==> src/rtl/ni_local_port.sv <==
// Core-side network interface for the router's local port: an injection FIFO feeding a
// send/wait/check retry FSM, and a dual-write ejection FIFO drained through valid/ready.
module ni_local_port #(
  parameter int unsigned INJ_DEPTH = 4,
  parameter int unsigned EJ_DEPTH  = 8,
  parameter int unsigned RETRY_W   = 8,
  parameter int unsigned FLIT_W    = 32
) (
  input  logic              clk,
  input  logic              n_rst,
  input  logic              core_inj_vld,
  output logic              core_inj_rdy,
  input  logic [FLIT_W-1:0] core_inj_flit,
  output logic              core_ej_vld,
  input  logic              core_ej_rdy,
  output logic [FLIT_W-1:0] core_ej_flit,
  output logic [FLIT_W-1:0] rtr_din_l,
  input  logic              rtr_inj_gnt,
  input  logic [FLIT_W-1:0] rtr_dout_l_1,
  input  logic [FLIT_W-1:0] rtr_dout_l_2,
  output logic              ej_overflow,
  output logic [RETRY_W-1:0] inj_retry_cnt
);

  // Flit valid flag lives in the MSB of the extended flit.
  localparam int unsigned VldBit = FLIT_W - 1;
  localparam int unsigned InjAw  = $clog2(INJ_DEPTH);
  localparam int unsigned InjCw  = InjAw + 1;
  localparam int unsigned EjAw   = $clog2(EJ_DEPTH);
  localparam int unsigned EjCw   = EjAw + 1;
  localparam logic [InjCw-1:0] InjDepthC = InjCw'(INJ_DEPTH);
  localparam logic [EjCw-1:0]  EjDepthC  = EjCw'(EJ_DEPTH);

  typedef enum logic [1:0] {StIdle, StSend, StWait, StCheck} inj_state_e;

  // ---------------------------------------------------------------------------
  // Injection FIFO
  // ---------------------------------------------------------------------------
  logic [FLIT_W-1:0] inj_mem [INJ_DEPTH];
  logic [InjAw-1:0]  inj_wr_q, inj_wr_d, inj_rd_q, inj_rd_d;
  logic [InjCw-1:0]  inj_cnt_q, inj_cnt_d;
  logic              inj_push, inj_pop;
  logic [FLIT_W-1:0] inj_head;

  inj_state_e         state_q, state_d;
  logic [FLIT_W-1:0]  din_q, din_d;
  logic [RETRY_W-1:0] retry_q, retry_d;

  // Held low throughout reset, not just while the FIFO is full.
  assign core_inj_rdy = n_rst && (inj_cnt_q != InjDepthC);
  assign inj_push     = core_inj_vld && core_inj_rdy;
  assign inj_pop      = (state_q == StCheck) && rtr_inj_gnt;
  assign inj_head     = inj_mem[inj_rd_q];

  always_comb begin
    inj_wr_d  = inj_wr_q;
    inj_rd_d  = inj_rd_q;
    inj_cnt_d = inj_cnt_q + InjCw'(inj_push) - InjCw'(inj_pop);
    if (inj_push) inj_wr_d = inj_wr_q + InjAw'(1);
    if (inj_pop)  inj_rd_d = inj_rd_q + InjAw'(1);
  end

  always_ff @(posedge clk) begin
    if (inj_push) inj_mem[inj_wr_q] <= core_inj_flit;
  end

  always_ff @(posedge clk or negedge n_rst) begin
    if (!n_rst) begin
      inj_wr_q  <= '0;
      inj_rd_q  <= '0;
      inj_cnt_q <= '0;
    end else begin
      inj_wr_q  <= inj_wr_d;
      inj_rd_q  <= inj_rd_d;
      inj_cnt_q <= inj_cnt_d;
    end
  end

  // ---------------------------------------------------------------------------
  // Injection FSM: state register / next state / outputs
  // ---------------------------------------------------------------------------
  always_ff @(posedge clk or negedge n_rst) begin
    if (!n_rst) begin
      state_q <= StIdle;
      din_q   <= '0;
      retry_q <= '0;
    end else begin
      state_q <= state_d;
      din_q   <= din_d;
      retry_q <= retry_d;
    end
  end

  always_comb begin
    state_d = state_q;
    unique case (state_q)
      StIdle:  if (inj_cnt_q != '0) state_d = StSend;
      StSend:  state_d = StWait;
      StWait:  state_d = StCheck;
      StCheck: state_d = rtr_inj_gnt ? StIdle : StSend;
      default: state_d = StIdle;
    endcase
  end

  // The head cannot change between entering SEND and its grant, so it is safe
  // to register it on the transition into SEND.
  always_comb begin
    din_d   = '0;
    retry_d = retry_q;
    if (state_d == StSend) begin
      din_d         = inj_head;
      din_d[VldBit] = 1'b1;
    end
    if (state_q == StCheck) begin
      if (rtr_inj_gnt)      retry_d = '0;
      else if (retry_q != '1) retry_d = retry_q + RETRY_W'(1);
    end
  end

  assign rtr_din_l     = din_q;
  assign inj_retry_cnt = retry_q;

  // ---------------------------------------------------------------------------
  // Ejection FIFO: up to two writes per cycle, one read
  // ---------------------------------------------------------------------------
  logic [FLIT_W-1:0] ej_mem [EJ_DEPTH];
  logic [EjAw-1:0]   ej_wr_q, ej_wr_d, ej_rd_q, ej_rd_d, ej_wr2_addr;
  logic [EjCw-1:0]   ej_cnt_q, ej_cnt_d, ej_space;
  logic              ej_w1, ej_w2, ej_drop, ej_pop;
  logic              ovf_q, ovf_d;

  // Space excludes this cycle's pop: the router cannot be stalled, so a write
  // is only accepted into a slot that is already free.
  assign ej_space    = EjDepthC - ej_cnt_q;
  assign ej_w1       = rtr_dout_l_1[VldBit] && (ej_space != '0);
  assign ej_w2       = rtr_dout_l_2[VldBit] && (ej_space > EjCw'(ej_w1));
  assign ej_drop     = (rtr_dout_l_1[VldBit] && !ej_w1) || (rtr_dout_l_2[VldBit] && !ej_w2);
  assign ej_wr2_addr = ej_w1 ? ej_wr_q + EjAw'(1) : ej_wr_q;
  assign ej_pop      = core_ej_vld && core_ej_rdy;

  always_comb begin
    ej_rd_d  = ej_rd_q;
    ej_wr_d  = ej_wr_q + EjAw'(ej_w1) + EjAw'(ej_w2);
    ej_cnt_d = ej_cnt_q + EjCw'(ej_w1) + EjCw'(ej_w2) - EjCw'(ej_pop);
    ovf_d    = ovf_q || ej_drop;
    if (ej_pop) ej_rd_d = ej_rd_q + EjAw'(1);
  end

  always_ff @(posedge clk) begin
    if (ej_w1) ej_mem[ej_wr_q]     <= rtr_dout_l_1;
    if (ej_w2) ej_mem[ej_wr2_addr] <= rtr_dout_l_2;
  end

  always_ff @(posedge clk or negedge n_rst) begin
    if (!n_rst) begin
      ej_wr_q  <= '0;
      ej_rd_q  <= '0;
      ej_cnt_q <= '0;
      ovf_q    <= 1'b0;
    end else begin
      ej_wr_q  <= ej_wr_d;
      ej_rd_q  <= ej_rd_d;
      ej_cnt_q <= ej_cnt_d;
      ovf_q    <= ovf_d;
    end
  end

  assign core_ej_vld  = (ej_cnt_q != '0);
  assign core_ej_flit = ej_mem[ej_rd_q];
  assign ej_overflow  = ovf_q;

endmodule

==> config.mk <==
export PLATFORM = ihp-sg13g2
export DESIGN_NAME = ni_local_port
export DESIGN_NICKNAME = d
export VERILOG_FILES = /design/src/rtl/ni_local_port.sv
export SDC_FILE = /design/constraint.sdc
export NUM_CORES = 1
export LEC_CHECK = 0
export BUFFER_PORTS_ARGS = -buffer_cell sg13g2_buf_2
export CAP_MARGIN = 10
export CORE_AREA = 20 20 319 322
export CTS_BUF_LIST = sg13g2_buf_4 sg13g2_buf_8
export DETAILED_ROUTE_END_ITERATION = 7
export DIE_AREA = 0 0 339 342
export PLACE_DENSITY = 0.76
export SKIP_LAST_GASP = 1
export SYNTH_ARGS = -nofsm -noshare
export SYNTH_HDL_FRONTEND = slang
export SYNTH_SLANG_ARGS = --single-unit
export TNS_END_PERCENT = 10
==> constraint.sdc <==
create_clock -name clk -period 1.3 [get_ports clk]
set_input_delay 0.065 -clock clk [delete_from_list [all_inputs] [get_ports clk]]
set_output_delay 0.065 -clock clk [all_outputs]
set_load 0.1 [all_outputs]
# Word-level counts from Yosys, hierarchy flattened
# Memory sizes are Yosys's and may differ from the RTL's.
# Index checks and enable logic that the tools add are counted.
dict set report totals {
  reg_bits 60
  inputBits 101
  n_memories 2
  ram_bits 384
}
dict set report op_classes {
  add_sub_neg 13
  eq_ne 6
  reduce_logical 18
  n_mux 13
  magnitude_cmp 1
}
# name words word_bits read_ports rd_clocked_by_memory_dff write_ports line
set memory_table {}
lappend memory_table {ej_mem 8 32 1 0 2 126} ;# logic [FLIT_W-1:0] ej_mem [EJ_DEPTH];
lappend memory_table {inj_mem 4 32 1 0 1 39} ;# logic [FLIT_W-1:0] inj_mem [INJ_DEPTH];
# op count
set ops {}
lappend ops {{32-bit two-way mux} 1}
lappend ops {{8-bit two-way mux} 2}
lappend ops {{3-bit by 1-bit adder with 3-bit output} 3}
lappend ops {{4-bit by 1-bit adder with 4-bit output} 2}
lappend ops {{8-bit by 1-bit adder with 8-bit output, second input constant} 1}
lappend ops {{1-bit logical AND} 8}
lappend ops {{8-bit != test, second input constant} 1}
lappend ops {{2-bit case mux with 4 select lines} 1}
lappend ops {{4-bit nonzero test} 2}
lappend ops {{1-bit two-way mux} 7}
lappend ops {{3-bit by 1-bit adder with 3-bit output, second input constant} 2}
lappend ops {{2-bit by 1-bit adder with 2-bit output, second input constant} 2}
lappend ops {{2-bit by 1-bit == test with 1-bit output, second input constant} 2}
lappend ops {{2-bit == test, second input constant} 2}
lappend ops {{4-bit by 1-bit > comparator with 1-bit output} 1}
lappend ops {{4-bit by 1-bit subtractor with 4-bit output} 1}
lappend ops {{4-bit subtractor, first input constant} 1}
lappend ops {{3-bit two-way mux} 1}
lappend ops {{3-bit != test, second input constant} 1}
lappend ops {{3-bit nonzero test} 1}
lappend ops {{3-bit by 1-bit subtractor with 3-bit output} 1}
lappend ops {{1-bit logical NOT} 2}
lappend ops {{2-bit logical NOT} 1}
lappend ops {{1-bit logical OR} 2}
lappend ops {{other kinds (3)} 3}

# Longest topological paths before layout
# Gate-level depths: netlist (run 1).
dict set report logic_depth {
  depth_word 9
  mapped_depth 12
  ltp_nobuf 6
}

# Worst setup path after synthesis (run 1)
# No wires, ideal clock.
dict set report synth_path {
  path_type {flip-flop to flip-flop}
  startpoint {register inj_cnt_q[0]}
  endpoint {memory inj_mem[2][21]}
  t_arrival_ns 1.713
  required_ns 1.182
  period_less_slack_ns 1.831
  setup_slack_ns -0.531
  path_stages_with_launch 10
  n_path_buf 4
  path_cell_list {dfrbpq_1 > buf_2 > nor2_1 > a21oi_1 > and2_1 > buf_4 > nand3_1 > buf_4 > buf_4 > mux2_1}
}
dict set report synth_between {
  elab_chain_len 5
}
# item line
set synth_rtl {}
lappend synth_rtl {{start, declared} 41} ;# logic [InjCw-1:0] inj_cnt_q, inj_cnt_d;
lappend synth_rtl {{start signal, assigned} 75} ;# inj_cnt_q <= inj_cnt_d;
lappend synth_rtl {{3-bit != test} 50} ;# assign core_inj_rdy = n_rst && (inj_cnt_q != InjDepthC);
lappend synth_rtl {{1-bit logical AND} 50}
lappend synth_rtl {{via core_inj_rdy} 12} ;# output logic core_inj_rdy,
lappend synth_rtl {{1-bit logical AND} 51} ;# assign inj_push = core_inj_vld && core_inj_rdy;
lappend synth_rtl {{1-bit two-way mux} 64} ;# if (inj_push) inj_mem[inj_wr_q] <= core_inj_flit;
lappend synth_rtl {{1-bit two-way mux (not written as such)} 64}
lappend synth_rtl {{end, declared} 39}
# The timed path passes the listed nets, and every way through them passes these cells.

==> metrics, run 1 <==
root buf cell buf_8; worst hold margin 0.06408 ns; critical path arrival 1.65 ns; complex-gate fraction of the synthesized area 10.91%; max-slew violations 0; placed instance area 45800 sq um; crit share post-route 111.6%; vias in the first global route 17090; slew margin rel. 87.76%; # port buffers 174; simple-gate share of the synthesized area 9.533%; DRT iter0 DRCs 925; placed cell count 2511; outcome finished with violations; gr ovfl total 0; Critical Path RT 1.50 ns; Warnings, synthesis 1; layout cell share with drive strength beyond 1 19.57%; FILL cells 4344; DR DRC count 0; Setup Crit Path Kind flop to flop; Post-Syn Instances 1915; Area Growth Syn to Fin 27.60%; Die Y 342 um; mux cell area share after synthesis 16.29%; RR Endpoint ej_mem[4][7]; CP startpoint kind flop; synthesis-stage register bit count 440; Crit. End Element flop; setup TNS -13.04 ns; Syn Area/Cell 20.74 sq um; Worst-Skew Late Latency 0.33 ns; Clock H-tree levels 3; Synth top cells by count 440 x dfrbpq_1, 330 x nand2_1, 289 x o21ai_1, 157 x mux2_1, 131 x a22oi_1; count leader, synth dfrbpq_1; first-pass GRT wire length 127300 um; Routed Antenna Nets 0; Detail Placement HPWL 63330 um; top post-synthesis cells by area dfrbpq_1 54%, mux4_1 9.1%, mux2_1 7.2%, o21ai_1 6.6%, nand2_1 6.0%; final net count 2819; CP Max Fanout 8; top-area cell type share of the netlist area 54.27%; post-route cell area 50690 sq um; Hold Crit Start core_inj_vld; Most used DFF post-synth dfrbpq_1; Post-Syn Area 39720 sq um; sequential fraction of the synthesis area 54.27%; die width 339 um; ANT cells 0; Register-to-Register Setup Slack -0.15 ns; DR vias 16740; Leakage 2.867 uW; Peak Freq 689.2 MHz; Pre-Repair DR Iteration Count 4; number of setup violations in the final report 257; initial antenna violation count 0; post-route insts no fill 2719; Well-Tap Cells 0; # clock sinks 440; CTS tree done; violated checks negative setup slack; final wirelength 85690 um; worst vdd ir 28.61 mV; drt via density 6.156; core area 89160 sq um; fin crit period 1.451 ns; skew final 0.01397 ns; Placer Congestion 0.5418; Least-Margin Pin Slew 0.3069 ns; PwrDens 1272 nW/um^2; hold endpoint inj_wr_q[1]; Max-Cap Viols 0; dominant cell type by area after synthesis dfrbpq_1; worst setup margin -0.1509 ns; worst r2r src ej_cnt_q[0]; Initial Util 44.56%; R2R cell count 10; min-delay worst type primary input to flop; largest net degree at the start of global routing 9; DIE AREA 115900 sq um; hold path cells 4; CTS Buf Count 65; Reg clk slew, reported paths 0.03 ns; Final Hold Vio Count 0; Ports 176; max-fanout violation count 0; Cell Rows 79; total track usage 9.289%; largest family of logic cells by synthesized area multiplexers; clk buf depth 3; unrepaired setup endpoints after global routing true; Distinct cells, synth 39; XOR/XNOR Fraction of Synth Area 0.6943%; WL/cell 31.52 um
[through the flow]
step | total power [uW] | worst slack, ns | util [%]
2_1_floorplan | 45670 | -0.1311 | -
3_3_place_gp | 54440 | -0.08736 | 51.37
3_5_place_dp | 55180 | -0.1462 | 51.37
4_1_cts | 63200 | -0.1412 | 55.42
5_1_grt | 66890 | -0.2277 | 56.85
6_report | 64480 | -0.1509 | 56.85
[critical path, stage by stage, from the launching register on]
cell and delay (ns):
dfrbpq_2 0.20, or3_1 0.18, o21ai_1 0.16, buf_2 0.13, buf_2 0.09, nand2_1 0.08, a21oi_2 0.13, buf_8 0.13
buf_8 0.09, a22oi_1 0.08, nand2_1 0.06
[worst max-delay path by stage]
| stage | from | endpoint | slack (ns) |
|---|---|---|---|
| after floorplan | inj_cnt_q[0] | inj_mem[1][10] | -0.13 |
| after global placement | ej_cnt_q[1] | ej_mem[0][11] | -0.09 |
| after detailed placement | ej_cnt_q[1] | ej_mem[4][27] | -0.15 |
| after CTS | ej_rd_q[0] | core_ej_flit[0] | -0.14 |
| after global routing | ej_rd_q[0] | core_ej_flit[10] | -0.23 |
| final | ej_cnt_q[0] | ej_mem[4][7] | -0.15 |
[placed cells by master, fill, tap and decap left out, drive strengths merged, types with 16 or more instances in the layout]
cell type	instances
buf	562
dfrbpq	440
tiehi	380
nand2	331
o21ai	289
mux2	157
a22oi	131
dlygate4sd3	97
mux4	95
inv	47
nand2b	44
nor2b	35
a21oi	16
[metal layers]
layer	GRT usage (%)	up-vias	routed length [um]
Metal5	0	-	48
Metal4	0.1943	6	3553
Metal3	14.34	537	36400
Metal2	23.62	7822	45690
Metal1	-	8373	-
[registers in the layout (all words and copies together), names as in the netlist, 2 cells and up]
name           cells
inj_retry_cnt      8
inj_cnt_q          3
inj_wr_q           2
ej_cnt_q           4
inj_rd_q           2
ej_mem           256
ej_wr_q            3
rtr_din_l         32
ej_rd_q            3
inj_mem          124
state_q            2
[power breakdown]
part           total, uW  switching [uW]  internal (uW)
combinational      28400           13400          15000
sequential         29000            2280          26700
clock               7130            3380           3750
[cell type report]
type	instances	area, sq um	share of cell area (%)
clock inverters	2	16.33	0.03222
multi-input cells	1193	15070	29.73
inverters	45	248.6	0.4904
tie cells	380	2758	5.441
repair buffers	593	9466	18.67
clock buffers	66	1557	3.071
flip-flops and latches	440	21580	42.57
[what timing repair did]
action,4_1_cts,5_1_grt
endpoints found under the hold margin,258,0
pin swaps,11,30
setup buffers,9,35
gates resized for setup,64,116
hold buffers,97,0
setup endpoints to repair,288,395
[cell families (layout without fill, tap and decap cells)]
group                  Yosys count  after routing
flip-flops                     440            440
other                            1            380
buffers and inverters          281            706
AND/OR/NAND/NOR                477            477
multiplexers                   252            252
XOR/XNOR                        19             19
AO/OA/AOI/OAI                  445            445
Note: power is estimated with default switching activity, not from simulation.
==> run 2, diff against run 1 <==
--- a/config.mk
+++ b/config.mk
@@ -12,6 +12,7 @@
 export DETAILED_ROUTE_END_ITERATION = 7
 export DIE_AREA = 0 0 339 342
 export PLACE_DENSITY = 0.76
+export SETUP_SLACK_MARGIN = 0.2
 export SKIP_LAST_GASP = 1
 export SYNTH_ARGS = -nofsm -noshare
 export SYNTH_HDL_FRONTEND = slang
==> run 2 against run 1 <==
Setup slack better by 0.026 ns. First-iteration DRC count up 6.2%. Global-route usage up 0.088 points. Sequential share of layout area down 0.23 points. Highest routed layer unchanged. Non-clock buffer count up 20. Flip-flop and latch count unchanged. Clock power about the same. The flow still finishes with violations (negative setup slack). Hold slack worse by 0.0017 ns. Core utilization up 0.32 points.
==> metrics, run 2 (synthesis gave the netlist of run 1 again) <==
Area Growth Syn to Fin 28.30%; Pre-Repair DR Iteration Count 5; layout cell share with drive strength beyond 1 20.41%; final net count 2839; max FFs per register 256; Setup Crit Path Kind flop to flop; core area 89160 sq um; Initial Util 44.56%; number of setup violations in the final report 287; crit share post-route 109.6%; final core occ 57.17%; Metal3 WL 36710 um; PwrDens 1271 nW/um^2; CTS tree done; # clock sinks 440; clk buf depth 3; DRT iter0 DRCs 982; slew margin rel. 87.77%; vias in the first global route 17170; Well-Tap Cells 0; worst setup margin -0.1245 ns; Routed Antenna Nets 0; Final Hold Vio Count 0; first-pass GRT wire length 128500 um; Peak Freq 702.0 MHz; most frequent cells in the layout 429 x dfrbpq_1, 380 x tiehi, 298 x nand2_1, 289 x o21ai_1, 197 x buf_2; critical-path cell list or3_1 -> o21ai_1 -> buf_1 -> nor4_2 -> buf_2 -> nor2_2 -> buf_8 -> buf_2 -> nand2_1 -> nand2_1; Leakage 2.864 uW; most common cell after layout, fill and taps aside dfrbpq_1; outcome finished with violations; FILL cells 4289; most flop-heavy register ej_mem; largest net degree at the start of global routing 9; Clock H-tree levels 3; wl on Metal2 45840 um; Crit. End Element flop; Metal4 WL 4057 um; Placer Congestion 0.5418; min-delay worst type primary input to flop; worst vdd ir 18.10 mV; Max-Cap Viols 0; Worst-Skew Late Latency 0.33 ns; violated checks negative setup slack; initial antenna violation count 0; Setup WS pre-CTS -0.1462 ns; CP Max Fanout 8; Worst path top cell family by delay buffers and inverters; crit-path max cell delay 0.20 ns; Reg clk slew, reported paths 0.03 ns; Cell Rows 79; worst hold margin 0.06240 ns; placed cell count 2511; skew final 0.01474 ns; gr ovfl total 0; DR vias 16880; CP startpoint kind flop; ANT cells 0; CTS Buf Count 65; Ports 176; slowest cell on the critical path dfrbpq_2; Least-Margin Pin Slew 0.3068 ns; fin crit period 1.425 ns; Critical Path RT 1.51 ns; Detail Placement HPWL 63330 um; max-slew violations 0; DIE AREA 115900 sq um; total track usage 9.377%; root buf cell buf_8; post-route insts no fill 2739; max-fanout violation count 0; WL/cell 31.62 um; WP buf/inv 4; die width 339 um; DR DRC count 0; setup TNS -16.04 ns; # port buffers 174; Die Y 342 um; drt via density 6.162; critical path arrival 1.64 ns; unrepaired setup endpoints after global routing true; final wirelength 86610 um
-- run 2: routing by layer --
metal,vias to the layer above,share of wire (%),global-route usage [%]
Metal3,542,42,14.36
Metal1,8429,-,-
Metal2,7906,53,23.96
Metal5,-,0.0092,0
Metal4,2,4.7,0.2273
-- run 2: worst paths after layout --
kind / to / cells after the start / from / slack [ns]
max: ej_mem[6][15] / 10 / ej_cnt_q[0] / -0.12
max in group asynchronous: inj_retry_cnt[3] / 4 / n_rst / 0.47
min reg2reg: ej_mem[5][2] / 2 / ej_mem[5][2] / 0.28
max reg2reg: ej_mem[6][15] / 10 / ej_cnt_q[0] / -0.12
min in group asynchronous: ej_cnt_q[3] / 2 / n_rst / 0.25
min: inj_wr_q[1] / 4 / core_inj_vld / 0.06
-- run 2: report_power, final --
part / switching [uW] / internal (uW) / total (uW)
sequential: 2280 / 26700 / 29000
clock: 3370 / 3750 / 7120
combinational: 13500 / 15200 / 28700
total: 19200 / 45600 / 64800
-- run 2: final cells by class --
class | count | area, sq um | share of cell area [%]
clock buffer | 66 | 1557 | 3.054
timing repair buffer | 613 | 9685 | 19.00
inverter | 45 | 248.6 | 0.4877
tie | 380 | 2758 | 5.411
multi-input combinational | 1193 | 15130 | 29.68
sequential | 440 | 21580 | 42.33
clock inverter | 2 | 16.33 | 0.03204
-- run 2: worst reg2reg max path, stage delays in order (launching register included) --
cell and delay, ns:
dfrbpq_2 0.20, or3_1 0.18, o21ai_1 0.20, buf_1 0.13
nor4_2 0.04, buf_2 0.12, nor2_2 0.12, buf_8 0.13
buf_2 0.09, nand2_1 0.06, nand2_1 0.04
-- run 2: through the flow --
stage | instance area, sq um | power (uW)
global route | 50970 | 67220
global placement | 45800 | 54440
CTS | 49720 | 63580
finish | 50970 | 64780
floorplan | 42580 | 45670
detailed placement | 45800 | 55180
-- run 2: repair_timing --
action                                  in CTS  in global routing
hold buffers                                97                  0
gates resized for setup                     82                119
endpoints found under the setup margin     421                432
setup buffers                               21                 42
pin swaps                                   30                 39
endpoints found under the hold margin      258                  0
